File: src/rtl/muldiv_unit_pkg.sv
// Shared definitions for the MIPS multiply/divide unit.
// The package holds the operation codes, the FSM state codes and the default operand width.
package mips_pkg;

  localparam int WIDTH_DEF = 32;

  // Operation codes on the op port. 110 and 111 are reserved.
  localparam logic [2:0] OP_MULT  = 3'b000;
  localparam logic [2:0] OP_MULTU = 3'b001;
  localparam logic [2:0] OP_DIV   = 3'b010;
  localparam logic [2:0] OP_DIVU  = 3'b011;
  localparam logic [2:0] OP_MTHI  = 3'b100;
  localparam logic [2:0] OP_MTLO  = 3'b101;

  // FSM state codes.
  localparam logic [1:0] S_IDLE = 2'd0;
  localparam logic [1:0] S_RUN  = 2'd1;
  localparam logic [1:0] S_FIN  = 2'd2;

endpackage

File: src/rtl/muldiv_unit_if.sv
// Issue/result interface between the controller and the multiply/divide unit.
// The divz flag exists only when MULDIV_DIVZERO_EN is defined.
interface muldiv_unit_if #(parameter int WIDTH = mips_pkg::WIDTH_DEF);

  logic             start;
  logic [2:0]       op;
  logic [WIDTH-1:0] busA;
  logic [WIDTH-1:0] busB;
  logic             rd_req;
  logic [WIDTH-1:0] hi;
  logic [WIDTH-1:0] lo;
  logic             busy;
  logic             done;
  logic             stall;
`ifdef MULDIV_DIVZERO_EN
  logic             divz;
`endif

  // Controller side: issues operations, observes HI/LO and status.
  modport master (
    output start, op, busA, busB, rd_req,
`ifdef MULDIV_DIVZERO_EN
    input  divz,
`endif
    input  hi, lo, busy, done, stall
  );

  // Unit side.
  modport slave (
    input  start, op, busA, busB, rd_req,
`ifdef MULDIV_DIVZERO_EN
    output divz,
`endif
    output hi, lo, busy, done, stall
  );

endinterface

File: src/rtl/muldiv_unit_core.sv
// md_core: one combinational iteration of shift-add multiply or restoring divide.
// The accumulator is {upper, lower}. Multiply keeps the multiplier in the lower half and
// shifts it out LSB first. Divide keeps the dividend in the lower half, shifts it into the
// partial remainder MSB first, and collects quotient bits in the vacated LSBs.
module md_core #(
  parameter int WIDTH = 32
) (
  input  logic               mode,     // 0 = multiply, 1 = divide
  input  logic [2*WIDTH-1:0] acc,
  input  logic [WIDTH-1:0]   opd,      // multiplicand or divisor magnitude
  output logic [2*WIDTH-1:0] acc_next
);

  logic [WIDTH:0]   mul_sum;
  logic [WIDTH:0]   rem_sh;
  logic             borrow;
  logic [WIDTH-1:0] rem_sub;

  // Multiply: conditionally add the multiplicand to the upper half and keep the carry.
  assign mul_sum = {1'b0, acc[2*WIDTH-1:WIDTH]} + (acc[0] ? {1'b0, opd} : {(WIDTH+1){1'b0}});

  // Divide: bring the next dividend bit into the remainder, then trial-subtract.
  assign rem_sh  = acc[2*WIDTH-1:WIDTH-1];
  assign borrow  = rem_sh < {1'b0, opd};
  assign rem_sub = rem_sh[WIDTH-1:0] - opd;

  // Select the step result for the active mode.
  always_comb begin
    acc_next = {mul_sum, acc[WIDTH-1:1]};
    if (mode) begin
      if (borrow) acc_next = {rem_sh[WIDTH-1:0], acc[WIDTH-2:0], 1'b0};
      else        acc_next = {rem_sub, acc[WIDTH-2:0], 1'b1};
    end
  end

endmodule

File: src/rtl/muldiv_unit.sv
// muldiv_unit: iterative MULT/MULTU/DIV/DIVU with HI/LO registers and MTHI/MTLO.
// Optional feature: defining MULDIV_DIVZERO_EN makes a zero divisor finish early and
// raise the divz flag.
module muldiv_unit
  import mips_pkg::*;
#(
  parameter int WIDTH = WIDTH_DEF,
  parameter int CNT_W = 5
) (
  input logic           clk,
  input logic           rst,
  muldiv_unit_if.slave  bus
);

  logic [1:0]         state_reg;
  logic [CNT_W-1:0]   cnt_reg;
  logic [2*WIDTH-1:0] acc_reg;
  logic [2*WIDTH-1:0] acc_step;
  logic [WIDTH-1:0]   opd_reg;
  logic [WIDTH-1:0]   hi_reg;
  logic [WIDTH-1:0]   lo_reg;
  logic               div_reg;
  logic               sgn_reg;
  logic               sa_reg;
  logic               sb_reg;
  logic               done_reg;
`ifdef MULDIV_DIVZERO_EN
  logic               dz_reg;
  logic               divz_reg;
  logic [WIDTH-1:0]   raw_a_reg;
`endif

  logic               op_signed;
  logic [WIDTH-1:0]   abs_a;
  logic [WIDTH-1:0]   abs_b;
  logic               res_neg;
  logic [2*WIDTH-1:0] prod;
  logic [WIDTH-1:0]   quo;
  logic [WIDTH-1:0]   rem;

  md_core #(.WIDTH(WIDTH)) u_core (
    .mode     (div_reg),
    .acc      (acc_reg),
    .opd      (opd_reg),
    .acc_next (acc_step)
  );

  // Operand magnitudes at accept. Signed ops take the absolute value; 0x80000000 maps to itself.
  assign op_signed = ~bus.op[0];
  assign abs_a = (op_signed && bus.busA[WIDTH-1]) ? -bus.busA : bus.busA;
  assign abs_b = (op_signed && bus.busB[WIDTH-1]) ? -bus.busB : bus.busB;

  // Sign fix-up of the magnitude results. The remainder follows the dividend's sign.
  assign res_neg = sgn_reg & (sa_reg ^ sb_reg);
  assign prod    = res_neg ? -acc_reg : acc_reg;
  assign quo     = res_neg ? -acc_reg[WIDTH-1:0] : acc_reg[WIDTH-1:0];
  assign rem     = (sgn_reg & sa_reg) ? -acc_reg[2*WIDTH-1:WIDTH] : acc_reg[2*WIDTH-1:WIDTH];

  assign bus.hi    = hi_reg;
  assign bus.lo    = lo_reg;
  assign bus.busy  = (state_reg != S_IDLE);
  assign bus.done  = done_reg;
  assign bus.stall = bus.busy & bus.rd_req;
`ifdef MULDIV_DIVZERO_EN
  assign bus.divz  = divz_reg;
`endif

  // FSM, iteration counter, accumulator and HI/LO writeback.
  always_ff @(posedge clk) begin
    if (!rst) begin
      state_reg <= S_IDLE;
      cnt_reg   <= '0;
      acc_reg   <= '0;
      opd_reg   <= '0;
      hi_reg    <= '0;
      lo_reg    <= '0;
      div_reg   <= 1'b0;
      sgn_reg   <= 1'b0;
      sa_reg    <= 1'b0;
      sb_reg    <= 1'b0;
      done_reg  <= 1'b0;
`ifdef MULDIV_DIVZERO_EN
      dz_reg    <= 1'b0;
      divz_reg  <= 1'b0;
      raw_a_reg <= '0;
`endif
    end else begin
      done_reg <= 1'b0;
`ifdef MULDIV_DIVZERO_EN
      divz_reg <= 1'b0;
`endif
      case (state_reg)
        S_IDLE: begin
          if (bus.start) begin
            if (bus.op == OP_MTHI) begin
              hi_reg <= bus.busA;
            end else if (bus.op == OP_MTLO) begin
              lo_reg <= bus.busA;
            end else if (!bus.op[2]) begin
              div_reg   <= bus.op[1];
              sgn_reg   <= op_signed;
              sa_reg    <= bus.busA[WIDTH-1];
              sb_reg    <= bus.busB[WIDTH-1];
              acc_reg   <= {{WIDTH{1'b0}}, abs_a};
              opd_reg   <= abs_b;
              cnt_reg   <= '0;
              state_reg <= S_RUN;
`ifdef MULDIV_DIVZERO_EN
              raw_a_reg <= bus.busA;
              dz_reg    <= bus.op[1] && (bus.busB == '0);
              // A zero divisor spends a single cycle in RUN, then writes back at FIN.
              if (bus.op[1] && (bus.busB == '0)) cnt_reg <= {CNT_W{1'b1}};
`endif
            end
          end
        end
        S_RUN: begin
          acc_reg <= acc_step;
          if (cnt_reg == {CNT_W{1'b1}}) state_reg <= S_FIN;
          else                          cnt_reg   <= cnt_reg + 1'b1;
        end
        S_FIN: begin
          if (div_reg) begin
            lo_reg <= quo;
            hi_reg <= rem;
          end else begin
            hi_reg <= prod[2*WIDTH-1:WIDTH];
            lo_reg <= prod[WIDTH-1:0];
          end
`ifdef MULDIV_DIVZERO_EN
          if (dz_reg) begin
            hi_reg   <= raw_a_reg;
            lo_reg   <= '1;
            divz_reg <= 1'b1;
          end
          dz_reg <= 1'b0;
`endif
          done_reg  <= 1'b1;
          cnt_reg   <= '0;
          state_reg <= S_IDLE;
        end
        default: state_reg <= S_IDLE;
      endcase
    end
  end

endmodule

File: src/flat_wrapper.sv
// flat-port wrapper written by rule: the top's interface ports become plain ports
module muldiv_unit_flat import mips_pkg::*;
#(
  parameter int WIDTH = WIDTH_DEF,
  parameter int CNT_W = 5
)
  (clk, rst, bus_start, bus_op, bus_busA, bus_busB, bus_rd_req, bus_hi, bus_lo, bus_busy, bus_done, bus_stall);
  muldiv_unit_if #(.WIDTH(WIDTH)) bus_i ();
  input logic clk;
  input logic rst;
  input wire logic [$bits(bus_i.start)-1:0] bus_start;
  input wire logic [$bits(bus_i.op)-1:0] bus_op;
  input wire logic [$bits(bus_i.busA)-1:0] bus_busA;
  input wire logic [$bits(bus_i.busB)-1:0] bus_busB;
  input wire logic [$bits(bus_i.rd_req)-1:0] bus_rd_req;
  output wire logic [$bits(bus_i.hi)-1:0] bus_hi;
  output wire logic [$bits(bus_i.lo)-1:0] bus_lo;
  output wire logic [$bits(bus_i.busy)-1:0] bus_busy;
  output wire logic [$bits(bus_i.done)-1:0] bus_done;
  output wire logic [$bits(bus_i.stall)-1:0] bus_stall;
  assign bus_i.start = bus_start;
  assign bus_i.op = bus_op;
  assign bus_i.busA = bus_busA;
  assign bus_i.busB = bus_busB;
  assign bus_i.rd_req = bus_rd_req;
  assign bus_hi = bus_i.hi;
  assign bus_lo = bus_i.lo;
  assign bus_busy = bus_i.busy;
  assign bus_done = bus_i.done;
  assign bus_stall = bus_i.stall;
  muldiv_unit #(.WIDTH(WIDTH), .CNT_W(CNT_W)) u_core (.clk(clk), .rst(rst), .bus(bus_i));
endmodule
File: config.mk
export PLATFORM = ihp-sg13g2
export DESIGN_NAME = muldiv_unit_flat
export DESIGN_NICKNAME = d
export VERILOG_FILES = /design/src/rtl/muldiv_unit_pkg.sv /design/src/rtl/muldiv_unit_if.sv /design/src/rtl/muldiv_unit_core.sv /design/src/rtl/muldiv_unit.sv /design/src/flat_wrapper.sv
export SDC_FILE = /design/constraint.sdc
export NUM_CORES = 1
export LEC_CHECK = 0
export CAP_MARGIN = 0
export CORE_MARGIN = 20
export CORE_UTILIZATION = 65
export DETAILED_ROUTE_END_ITERATION = 10
export DONT_BUFFER_PORTS = 1
export PLACE_DENSITY_LB_ADDON = 0.1
export SETUP_SLACK_MARGIN = 0.05
export SYNTH_ARGS = -nofsm -noshare
export SYNTH_HDL_FRONTEND = slang
export SYNTH_SLANG_ARGS = --single-unit
File: constraint.sdc
create_clock -name clk -period 6.3 [get_ports clk]
set_input_delay 0.63 -clock clk [delete_from_list [all_inputs] [get_ports clk]]
set_output_delay 0.63 -clock clk [all_outputs]
set_load 0.01 [all_outputs]
## Word-level counts from Yosys, hierarchy flattened

Cells that the tools add are included.

- Bits in registers: 172
- Latch bits: 0
- Memory bits (writable): 0
- Bits in read-only memories: 0
- Bits of input ports: 71
- Output and inout bits: 67
- Logic and storage cells: 89
- Memories: 0

- Add/subtract/negate cells: 8
- Multipliers: 0
- Divide/modulo/power cells: 0
- Magnitude comparators: 1
- Eq/ne operators: 13
- Shift operators: 0
- Muxes and demuxes: 35
- Bitwise gates (word level): 8
- Reduce and logical (&&, ||, !) cells: 13

Operators with widths:

| kind | count |
|---|---|
| $mux 64 | 7 |
| $mux 32 | 12 |
| $neg 32->32 | 4 |
| $pmux 32 s2 | 2 |
| $pmux 64 s2 | 1 |
| $neg 64->64 | 1 |
| $add 32x33->33 | 1 |
| $lt 33x32->1 | 1 |
| $sub 32x32->32 | 1 |
| $mux 5 | 5 |
| $pmux 5 s3 | 1 |
| $reduce_and 5->1 | 3 |
| $mux 2 | 5 |
| $ne 2x2->1 const B | 5 |
| $eq 3x3->1 const B | 2 |
| $ne 2x1->1 const B | 3 |
| $reduce_and 6->1 | 1 |
| $reduce_bool 2->1 | 3 |
| $add 5x1->5 const B | 1 |
| $eq 5x5->1 const B | 1 |
| $not 1->1 | 4 |
| $pmux 2 s2 | 1 |
| $reduce_and 4->1 | 1 |
| $and 1x1->1 | 3 |
| other kinds (8) | 9 |

## Logic depth before layout (Yosys ltp)

Gate-level depths: netlist of run 1.

- Depth in word-level cells: 8
- Mapped depth: 21

## Cells and area by module

Synthesis of run 1 repeated with hierarchy kept, for this count alone.

- Cells, all modules: 2281
- Area, all modules: 29867.3 µm²

Modules (own cells, without submodules):

| module | instances | cells each | area each (µm²) |
|---|---|---|---|
| muldiv_unit | 1 | 1368 | 20349.7 |
| md_core | 1 | 913 | 9517.6 |

## Worst setup path before layout of run 1

Ideal clock, no wire load.

- Path type: input to register
- Start point: input port bus_busB[0]
- End point: register u_core.opd_reg[30]
- Setup time: 0.122 ns
- Data arrival time: 2.780 ns
- Path slack: 3.398 ns
- Cell stages on the path: 18
- Buffers on the path: 4
- Cells stage by stage: buf_2 or4_1 buf_1 nor4_2 nand4_1 nor4_2 nand4_1 or3_1 buf_1 or4_1 buf_1 nor3_2 nand3b_1 nor3_2 nor2_1 xnor2_1 mux2_1 nor2_1

- Cells in the longest elaborated chain, start to end: 2

RTL lines:

| item | RTL line | source |
|---|---|---|
| start: declaration | flat_wrapper.sv:14 | `input wire logic [$bits(bus_i.busB)-1:0] bus_busB;` |
| $neg 32->32 | muldiv_unit.sv:51 | `assign abs_b = (op_signed && bus.busB[WIDTH-1]) ? -bus.busB : bus.busB;` |
| $mux 32 | muldiv_unit.sv:51 |  |
| end signal: assignment | muldiv_unit.sv:105 | `opd_reg <= abs_b;` |
| end: declaration | muldiv_unit.sv:19 | `logic [WIDTH-1:0] opd_reg;` |

No other way between the ends.
A chain may end at the register's enable or synchronous reset.

## Worst setup path after layout of run 1

- Start point: register u_core.acc_reg[0]
- End point: register u_core.acc_reg[60]

- Cells in the longest elaborated chain, start to end: 4

RTL lines:

| item | RTL line | source |
|---|---|---|
| start: declaration | muldiv_unit.sv:17 | `logic [2*WIDTH-1:0] acc_reg;` |
| start signal: assignment | muldiv_unit.sv:104 | `acc_reg <= {{WIDTH{1'b0}}, abs_a};` |
| start signal: assignment | muldiv_unit.sv:118 | `acc_reg <= acc_step;` |
| $mux 32 | muldiv_unit_core.sv:20 | `assign mul_sum = {1'b0, acc[2*WIDTH-1:WIDTH]} + (acc[0] ? {1'b0, opd} : {(WIDTH+1){1'b0}});` |
| $add 32x33->33 | muldiv_unit_core.sv:20 |  |
| $mux 64 | muldiv_unit_core.sv:30 | `if (mode) begin` |
| $pmux 64 s2 | muldiv_unit.sv:92 | `case (state_reg)` |

No other way between the ends.

==> results of run 1 <==
-- power breakdown --
group | internal (W) | total (W) | switching, W
sequential | 0.00153 | 0.00157 | 0.0000407
combinational | 0.000149 | 0.000387 | 0.000238
clock | 0.000760 | 0.00116 | 0.000396
-- worst paths after layout --
kind	to	slack (ns)	depth (start not counted)
worst max register to register	u_core.acc_reg[60]	2.95	17
worst min-delay path	u_core.state_reg[1]	0.32	2
worst max-delay path	u_core.acc_reg[60]	2.95	17
worst min register to register	u_core.state_reg[1]	0.32	2
-- per-stage QoR --
step,util [%],area (sq um),hold WS (ns),setup WS [ns]
3_5_place_dp,67.6,28800,0.317,3.13
5_1_grt,71.3,30400,0.327,2.75
2_1_floorplan,-,29700,0.283,3.40
4_1_cts,71.3,30400,0.301,3.09
3_3_place_gp,67.6,28800,0.295,3.18
6_report,71.3,30400,0.321,2.95
-- final cells by class --
class                   count  area (sq um)
multi-input cells        1716         17300
fillers                  2141         12200
flip-flops and latches    172          8430
clock buffers              49          1500
repair buffers            186          1350
tie cells                 172          1250
inverters                  82           446
clock inverters            12          65.3
-- placed cells by master (no fill, tap or decap) --
cell	instances
tiehi	172
xor2_1	60
or4_1	8
a21oi_2	1
nor4_1	17
o21ai_1	234
nor3_2	3
nand2b_2	3
or2_1	26
and4_1	8
a22oi_1	61
buf_16	16
xnor2_1	174
a21oi_1	169
a21o_1	24
nand2b_1	47
mux2_1	80
buf_1	186
nand3b_1	11
nor2b_1	45
nor4_2	5
and3_1	7
or3_1	8
and2_1	42
nor3_1	99
buf_8	33
a221oi_1	26
nand4_1	13
dfrbpq_1	172
nand3_1	44
inv_1	94
nand2_1	212
nor2_1	289
-- cell families (layout without fill, tap and decap cells) --
family	after synthesis	count (layout)	share of synthesized area, %
XOR/XNOR	234	234	11.9
other	1	172	0.0255
multiplexers	80	80	5.09
AO/OA/AOI/OAI	515	515	17.6
AND/OR/NAND/NOR	887	887	26.2
flip-flops	172	172	29.6
buffers and inverters	380	329	9.58
-- tightest hold or removal path: stages (launching register included) --
cell      delay (ns)
dfrbpq_1        0.19
nand3_1         0.07
nor2_1          0.04
-- layer usage --
metal   share of wire (%)  vias to the layer above
Metal4                6.8                       20
Metal1                  -                     7704
Metal5               0.33                        -
Metal3                 44                      738
Metal2                 49                     6984
==> metrics.yaml, run 1 <==
status:
  status: "finished with violations"
  failed_checks: "max-fanout violations"
logic_synthesis:
  ys_types: 34
  yosysSeqAreaShare_pct: 29.6
  synth_cells: 2269
  yosysWarnings: 1
  netlist_area_sq_um: 28500
  ys_seq_elements: 172
  synth_common_cells: "289 x nor2_1, 268 x buf_1, 234 x o21ai_1, 212 x nand2_1, 174 x xnor2_1"
  synthMostInstantiatedCell: "nor2_1"
  ys.flop_type: "dfrbpq_1"
  synth_top_cell_area_share_pct: 29.6
  synth_top_cell_by_area: "dfrbpq_1"
  avgSynthCellArea_sq_um: 12.6
  yosys-top-cells-area: "dfrbpq_1 30%, xnor2_1 8.9%, o21ai_1 7.4%, nor2_1 7.4%, buf_1 6.8%"
timing:
  rsz0062_at_grt: "false"
  slew_violations: 0
  drv_fanout: 1
  fmax_mhz: 298
  max_slew.worst_pin.slew_ns: 0.440
  setup_tns_ns: 0
  finalCritPeriodShare_pct: 53.2
  timing.slew.headroom_pct: 82.5
  setup_viol: 0
  skew_ns: 0.0127
  layout_min_cycle_time_ns: 3.35
  timing.final.hold_violations: 0
clock_tree:
  cts_resized: 0
  cts_setup_buffers: 0
  cts_buffers: 49
  clock_path_buffers: 3
  insertion_delay_ns: 0.38
  path_clk_slew_ns: 0.03
  clock_sinks: 172
  cts_root_buffer: "buf_8"
  tritoncts: "done"
  htreeDepth: 5
  postCtsHoldBufs: 0
layout:
  layout.nets: 2450
  diodes: 0
  fin_cells: 2389
  largest_reg_flops: 64
  area_growth_syn_to_layout_pct: 6.58
  drive_gt1_share_pct: 2.55
pwr:
  power.leakage_nw: 904
  power_w: 0.00312
  vdd_drop_max_mv: 2.97
  p_per_area_nw_per_um2: 103
min_path:
  min_from: "u_core.cnt_reg[3]"
  hold_class: "reg2reg"
detailed_routing:
  drt_iter0_drc: 1193
  wl_metal3_mm: 28.1
  route.detailed.drc: 0
  postRouteAntennaNets: 0
  first_pass_iters: 5
  vias: 15400
  wl_metal2_mm: 31.2
  wl_metal4_mm: 4.34
  via_per_inst: 6.47
  routedWlPerCell_um: 26.7
  drt-total-wl_mm: 63.9
setup_path:
  cp_max_fo: 8
  max_stage_delay_ns: 0.31
  critPathKind: "reg2reg"
  regToRegStartpoint: "u_core.acc_reg[0]"
  critPathTopFamily: "compound AO/OA/AOI/OAI gates"
  critPathMostFrequentCell: "buf_1"
  crit_buf_inv: 3
  path_cells: "buf_1 -> buf_1 -> buf_1 -> nand2_1 -> xnor2_1 -> nor3_1 -> and4_1 -> a221oi_1 -> nand2_1 -> o21ai_1 -> nand3b_1 -> a221oi_1 -> a21oi_1 -> nor4_1 -> xor2_1 -> a22oi_1 -> o21ai_1"
  cp_slowest_cell: "a221oi_1"
  crit_start: "u_core.acc_reg[0]"
  critPathCaptureType: "register"
  required_ns: 6.53
  start_kind: "register"
  arrival_ns: 3.58
global_routing:
  grt_pass1_vias: 14500
  antenna_found_initial: 0
  grt_first_pass_wirelength_mm: 98.3
  gr-usage-metal2_pct: 33.2
  grt-busiest-layer: "Metal2"
  grt_use_metal3_pct: 21.0
  grt_usage_pct: 13.3
  grt_start_max_net_pins: 17
  grt_util_metal4_pct: 0.317
  gr-total-overflow: 0
die:
  io_pins: 138
  n_tap_cell: 0
  row_count: 54
  coreArea_sq_um: 42600
  die_area_sq_um: 62200
  dieWidth_um: 249
  start_util_pct: 66.9
  die_y_um: 249
placed_design:
  hpwl_mm: 51.1
  finalWeightedCongestion: 0.510
  placed_cells: 2328
  portBuffers: 0
flow_run:
  drv_cap: 0
Power figures use the tool's default switching activity.
==> run 2: changes to the inputs <==
--- a/config.mk
+++ b/config.mk
@@ -7,7 +7,7 @@
 export LEC_CHECK = 0
 export CAP_MARGIN = 0
 export CORE_MARGIN = 20
-export CORE_UTILIZATION = 65
+export CORE_UTILIZATION = 59
 export DETAILED_ROUTE_END_ITERATION = 10
 export DONT_BUFFER_PORTS = 1
 export PLACE_DENSITY_LB_ADDON = 0.1
==> constraint.sdc (replaced) <==
create_clock -name clk -period 2.8 [get_ports clk]
set_input_delay 0.28 -clock clk [delete_from_list [all_inputs] [get_ports clk]]
set_output_delay 0.28 -clock clk [all_outputs]
set_load 0.01 [all_outputs]
==> metrics.yaml, run 2 (synthesized netlist as in run 1, its figures left out) <==
setup_path:
  regToRegStartpoint: "u_core.acc_reg[44]"
  critPathMostFrequentCell: "a221oi_1"
  crit_start: "u_core.acc_reg[44]"
  start_kind: "register"
  path_cells: "buf_1 -> buf_2 -> inv_1 -> a221oi_1 -> a21o_1 -> and4_1 -> a221oi_1 -> buf_2 -> or2_1 -> and4_1 -> nand3b_1 -> a221oi_1 -> a21oi_1 -> nor4_1 -> xor2_1 -> a22oi_1 -> o21ai_1"
  max_stage_delay_ns: 0.25
  critPathKind: "reg2reg"
  cp_slowest_cell: "a221oi_1"
  reg2reg_depth: 17
  cp_max_fo: 7
  required_ns: 3.03
  arrival_ns: 2.85
  r2r-end: "u_core.acc_reg[60]"
  r2r_slack_ns: 0.18
  critPathCaptureType: "register"
clock_tree:
  clock_sinks: 172
  path_clk_slew_ns: 0.03
  htreeDepth: 5
  cts_root_buffer: "buf_8"
  cts_buffers: 49
  insertion_delay_ns: 0.38
  tritoncts: "done"
  clock_path_buffers: 3
flow_run:
  drv_cap: 0
pwr:
  vdd_drop_max_mv: 6.59
  p_per_area_nw_per_um2: 227
  power.leakage_nw: 1140
die:
  coreArea_sq_um: 47300
  dieWidth_um: 260
  row_count: 57
  start_util_pct: 60.3
  n_tap_cell: 0
  die_y_um: 260
  io_pins: 138
  die_area_sq_um: 67500
detailed_routing:
  via_per_inst: 6.34
  first_pass_iters: 5
  drt-total-wl_mm: 66.0
  postRouteAntennaNets: 0
  wl_metal3_mm: 29.7
  routedWlPerCell_um: 26.6
  route.detailed.drc: 0
  wl_metal4_mm: 3.59
  vias: 15700
  wl_metal2_mm: 32.7
  drt_iter0_drc: 1173
timing:
  layout_min_cycle_time_ns: 2.62
  slew_violations: 0
  fmax_mhz: 382
  drv_fanout: 1
  setup_viol: 0
  max_slew.worst_pin.slew_ns: 0.485
  timing.final.hold_violations: 0
  skew_ns: 0.0102
  setup_slack_ns: 0.180
  timing.slew.headroom_pct: 80.7
  finalCritPeriodShare_pct: 93.6
min_path:
  holdPathStages: 2
  min_from: "rst"
  hold_end: "u_core.opd_reg[21]"
  hold_class: "in2reg"
global_routing:
  grt-busiest-layer: "Metal2"
  grt_use_metal3_pct: 20.1
  grt_first_pass_wirelength_mm: 101
  gr-total-overflow: 0
  gr-usage-metal2_pct: 30.6
  grt_pass1_vias: 14700
  grt_util_metal4_pct: 0.306
  grt_start_max_net_pins: 17
  antenna_found_initial: 0
  grt_usage_pct: 12.5
layout:
  final_cell_mix: "288 x nor2_1, 240 x buf_1, 234 x o21ai_1, 212 x nand2_1, 174 x xnor2_1"
  final_util_pct: 66.1
  fin_cells: 2478
  finish.instance_area_sq_um: 31200
  layout_commonest_cell: "nor2_1"
  largest_reg_flops: 64
  diodes: 0
  layout.nets: 2539
  area_growth_syn_to_layout_pct: 9.52
  drive_gt1_share_pct: 4.32
placed_design:
  portBuffers: 0
  hpwl_mm: 52.9
  pre_cts_ws_ns: 0.0645
  postPlaceCellArea_sq_um: 29300
  placed_cells: 2394
  finalWeightedCongestion: 0.534
status:
  failed_checks: "max-fanout violations"
  status: "finished with violations"
-- run 2: cell count changes in the layout (fill, tap and decap cells not counted), moves of 2 or more --
cell,delta
nor4_1,-2
nor4_2,+2
dfrbpq_1,-5
buf_4,+8
buf_2,+24
a21oi_1,-2
buf_1,+54
dfrbpq_2,+5
dlygate4sd3_1,+2
a21oi_2,+2
-- run 2: worst max-delay path by stage --
| stage | slack, ns | cells past startpoint | endpoint |
|---|---|---|---|
| after CTS | 0.05 | 16 | u_core.acc_reg[60] |
| after detailed placement | 0.06 | 16 | u_core.acc_reg[60] |
| after floorplan | 0.12 | 21 | u_core.bus.hi[13] |
| after global placement | 0.12 | 16 | u_core.acc_reg[60] |
| after global routing | -0.007 | 18 | u_core.acc_reg[55] |
| final | 0.18 | 17 | u_core.acc_reg[60] |
-- run 2: report_power, final --
| part | internal (W) | total (W) | switching, W |
|---|---|---|---|
| registers | 0.00345 | 0.00353 | 0.0000832 |
| logic | 0.000375 | 0.000931 | 0.000556 |
| clock network | 0.00171 | 0.00261 | 0.000901 |
-- run 2: area by class of cell --
cell class,instances,area [sq um]
clock buffer,49,1500
clock inverter,12,65.3
fill,2510,16000
inverter,82,446
multi-input combinational,1716,17400
sequential,172,8440
tie,172,1250
timing repair buffer,275,2130
-- run 2: stage by stage --
| stage | total power (W) | hold slack (ns) | setup TNS, ns |
|---|---|---|---|
| finish | 0.00707 | 0.00712 | 0 |
| CTS | 0.00704 | 0.00770 | 0 |
| global placement | 0.00442 | 0.302 | 0 |
| floorplan | 0.00426 | 0.283 | 0 |
| global route | 0.00730 | 0.00577 | -0.00924 |
| detailed placement | 0.00444 | 0.301 | 0 |
-- run 2: layer usage --
metal / part of all wire [%] / vias up
Metal1: - / 7883
Metal3: 45 / 614
Metal5: 0.073 / -
Metal4: 5.4 / 8
Metal2: 49 / 7207
-- run 2: repair_timing --
action,CTS,global route
setup endpoints to repair,0,39
setup buffers,0,21
hold buffers,2,0
resized for setup,0,27
endpoints found under the hold margin,6,0
-- run 2: worst max-delay path, delay by kind of cell (launching register included) --
kind / cells / cell delay, ns
compound gates: 7 / 0.85
xor+xnor: 1 / 0.15
flops: 1 / 0.19
simple gates: 5 / 0.75
buf+inv: 4 / 0.53
==> run 3: changes to the inputs <==
--- a/config.mk
+++ b/config.mk
@@ -5,13 +5,16 @@
 export SDC_FILE = /design/constraint.sdc
 export NUM_CORES = 1
 export LEC_CHECK = 0
+export ABC_AREA = 1
 export CAP_MARGIN = 0
 export CORE_MARGIN = 20
 export CORE_UTILIZATION = 59
+export CTS_CLUSTER_DIAMETER = 80
 export DETAILED_ROUTE_END_ITERATION = 10
 export DONT_BUFFER_PORTS = 1
 export PLACE_DENSITY_LB_ADDON = 0.1
 export SETUP_SLACK_MARGIN = 0.05
+export SKIP_LAST_GASP = 1
 export SYNTH_ARGS = -nofsm -noshare
 export SYNTH_HDL_FRONTEND = slang
 export SYNTH_SLANG_ARGS = --single-unit
==> metrics.yaml, run 3 <==
timing:
  setup_slack_ns: -0.900
  max_slew.worst_pin.slew_ns: 0.477
  layout_min_cycle_time_ns: 3.70
  finalCritPeriodShare_pct: 132
  skew_ns: 0.0117
  timing.final.hold_violations: 0
  rsz0062_at_grt: "true"
  setup_viol: 73
  fmax_mhz: 270
  whs_ns: 0.0142
  timing.slew.headroom_pct: 81.0
  slew_violations: 0
  drv_fanout: 1
logic_synthesis:
  ys_seq_elements: 172
  synth_cells: 2127
  synth_top_cell_by_area: "dfrbpq_1"
  yosysSeqAreaShare_pct: 32.6
  netlist_area_sq_um: 25900
  ys_types: 39
  avgSynthCellArea_sq_um: 12.2
  yosysWarnings: 1
  ys.flop_type: "dfrbpq_1"
  synth_common_cells: "428 x nand2_1, 323 x o21ai_1, 211 x a21oi_1, 176 x nor2_1, 172 x dfrbpq_1"
  synthMostInstantiatedCell: "nand2_1"
  yosys-top-cells-area: "dfrbpq_1 33%, nand2_1 12%, o21ai_1 11%, a21oi_1 7.4%, xnor2_1 6.1%"
  synth_top_cell_area_share_pct: 32.6
layout:
  layout_commonest_cell: "buf_1"
  drive_gt1_share_pct: 9.74
  area_growth_syn_to_layout_pct: 31.3
  largest_reg_flops: 64
  finish.instance_area_sq_um: 34000
  final_cell_mix: "743 x buf_1, 383 x nand2_1, 323 x o21ai_1, 189 x a21oi_1, 172 x tiehi"
  layout.nets: 3059
  diodes: 0
  nFillCells: 1735
die:
  die_area_sq_um: 62200
  io_pins: 138
  start_util_pct: 60.7
  n_tap_cell: 0
  coreArea_sq_um: 42600
  row_count: 54
  dieWidth_um: 249
  die_y_um: 249
clock_tree:
  tritoncts: "done"
  insertion_delay_ns: 0.38
  path_clk_slew_ns: 0.03
  htreeDepth: 5
  cts_buffers: 49
  cts_root_buffer: "buf_8"
  clock_sinks: 172
  clock_path_buffers: 3
global_routing:
  grt_start_max_net_pins: 100
  grt_pass1_vias: 17500
  grt_usage_pct: 16.5
  grt_first_pass_wirelength_mm: 120
  gr-total-overflow: 0
  antenna_found_initial: 0
placed_design:
  hpwl_mm: 49.6
  postPlaceCellArea_sq_um: 28500
  portBuffers: 0
  finalWeightedCongestion: 0.499
setup_path:
  critPathKind: "reg2reg"
  max_stage_delay_ns: 0.23
  critPathCaptureType: "register"
  cp_slowest_cell: "dfrbpq_1"
  arrival_ns: 3.95
  required_ns: 3.05
  start_kind: "register"
  critPathMostFrequentCell: "nand2_2"
  cp_max_fo: 3
status:
  failed_checks: "max-fanout violations, negative setup slack"
  status: "finished with violations"
detailed_routing:
  routedWlPerCell_um: 26.7
  route.detailed.drc: 0
  drt_iter0_drc: 1961
  first_pass_iters: 7
  via_per_inst: 6.29
  drt-total-wl_mm: 80.0
  postRouteAntennaNets: 0
  vias: 18900
pwr:
  p_per_area_nw_per_um2: 223
  vdd_drop_max_mv: 11.5
  power.leakage_nw: 790
flow_run:
  drv_cap: 0
min_path:
  hold_class: "in2reg"
-- run 3: cell types whose count changed after synthesis, moves of 44 or more --
cell and change:
a22oi_1 -44, o21ai_1 +89, nor2_1 -113, inv_1 +81, nand2_1 +216, xnor2_1 -66
nor3_1 -56, mux2_1 -80, buf_1 -157
-- run 3: final cells by class --
cell class	instances	area, sq um	share of cell area, %
Clock buffer	49	1500	4.43
Inverter	191	1200	3.54
Tie cell	172	1250	3.67
Multi-Input combinational cell	1606	15100	44.3
Sequential cell	172	8440	24.8
Timing Repair Buffer	796	6460	19.0
Clock inverter	12	65.3	0.192
-- run 3: path summary, 6_finish.rpt --
| kind | cells past startpoint | startpoint | slack (ns) | end |
|---|---|---|---|---|
| worst max-delay path | 38 | u_core.acc_reg[1] | -0.90 | u_core.bus.hi[30] |
| worst min-delay path | 2 | rst | 0.01 | u_core.bus.lo[18] |
| worst max register to register | 38 | u_core.acc_reg[1] | -0.90 | u_core.bus.hi[30] |
| worst min register to register | 2 | u_core.cnt_reg[1] | 0.29 | u_core.cnt_reg[1] |
-- run 3: kinds of logic after synthesis --
kind of cell,count (synthesis),share of synthesized area [%]
buf+inv,348,10.8
flops,172,32.6
other cells,1,0.0280
simple gates,888,27.8
xor+xnor,128,7.18
compound gates,590,21.6
-- run 3: worst max-delay path: cells and delay by family, from the launching register on --
family          cells  cell delay (ns)
xor+xnor            1             0.12
simple gates       30             2.57
compound gates      4             0.40
flops               1             0.23
buf+inv             3             0.23
-- run 3: layer usage --
| layer | vias to the layer above | GRT usage, % | routed length [um] |
|---|---|---|---|
| Metal2 | 8389 | 41.4 | 35400 |
| Metal5 | - | 0 | 211 |
| Metal4 | 51 | 4.55 | 13400 |
| Metal3 | 1740 | 22.7 | 31000 |
| Metal1 | 8676 | - | - |
-- run 3: metrics by stage --
stage          setup TNS, ns  power, W  util (%)  instances  setup slack [ns]
2_1_floorplan         -0.726   0.00427         -       2298            -0.120
3_3_place_gp          -14.62   0.00448      66.8       2527            -0.403
3_5_place_dp          -19.42   0.00450      66.8       2527            -0.434
4_1_cts               -19.14   0.00731      79.3       3037            -0.424
5_1_grt               -70.09   0.00779      79.7       2998             -1.14
6_report              -53.55   0.00756      79.7       2998            -0.900
-- run 3: timing repair --
item                                    4_1_cts  5_1_grt
setup buffers                               465       92
pin swaps                                    44       73
endpoints found under the hold margin         0        5
hold buffers                                  0        5
resized for setup                            76       76
endpoints found under the setup margin       65       85
-- run 3: power breakdown --
| part | internal (W) | switching (W) | total (W) |
|---|---|---|---|
| Sequential | 0.00346 | 0.0000792 | 0.00354 |
| Clock | 0.00171 | 0.000931 | 0.00264 |
| Combinational | 0.000576 | 0.000803 | 0.00138 |
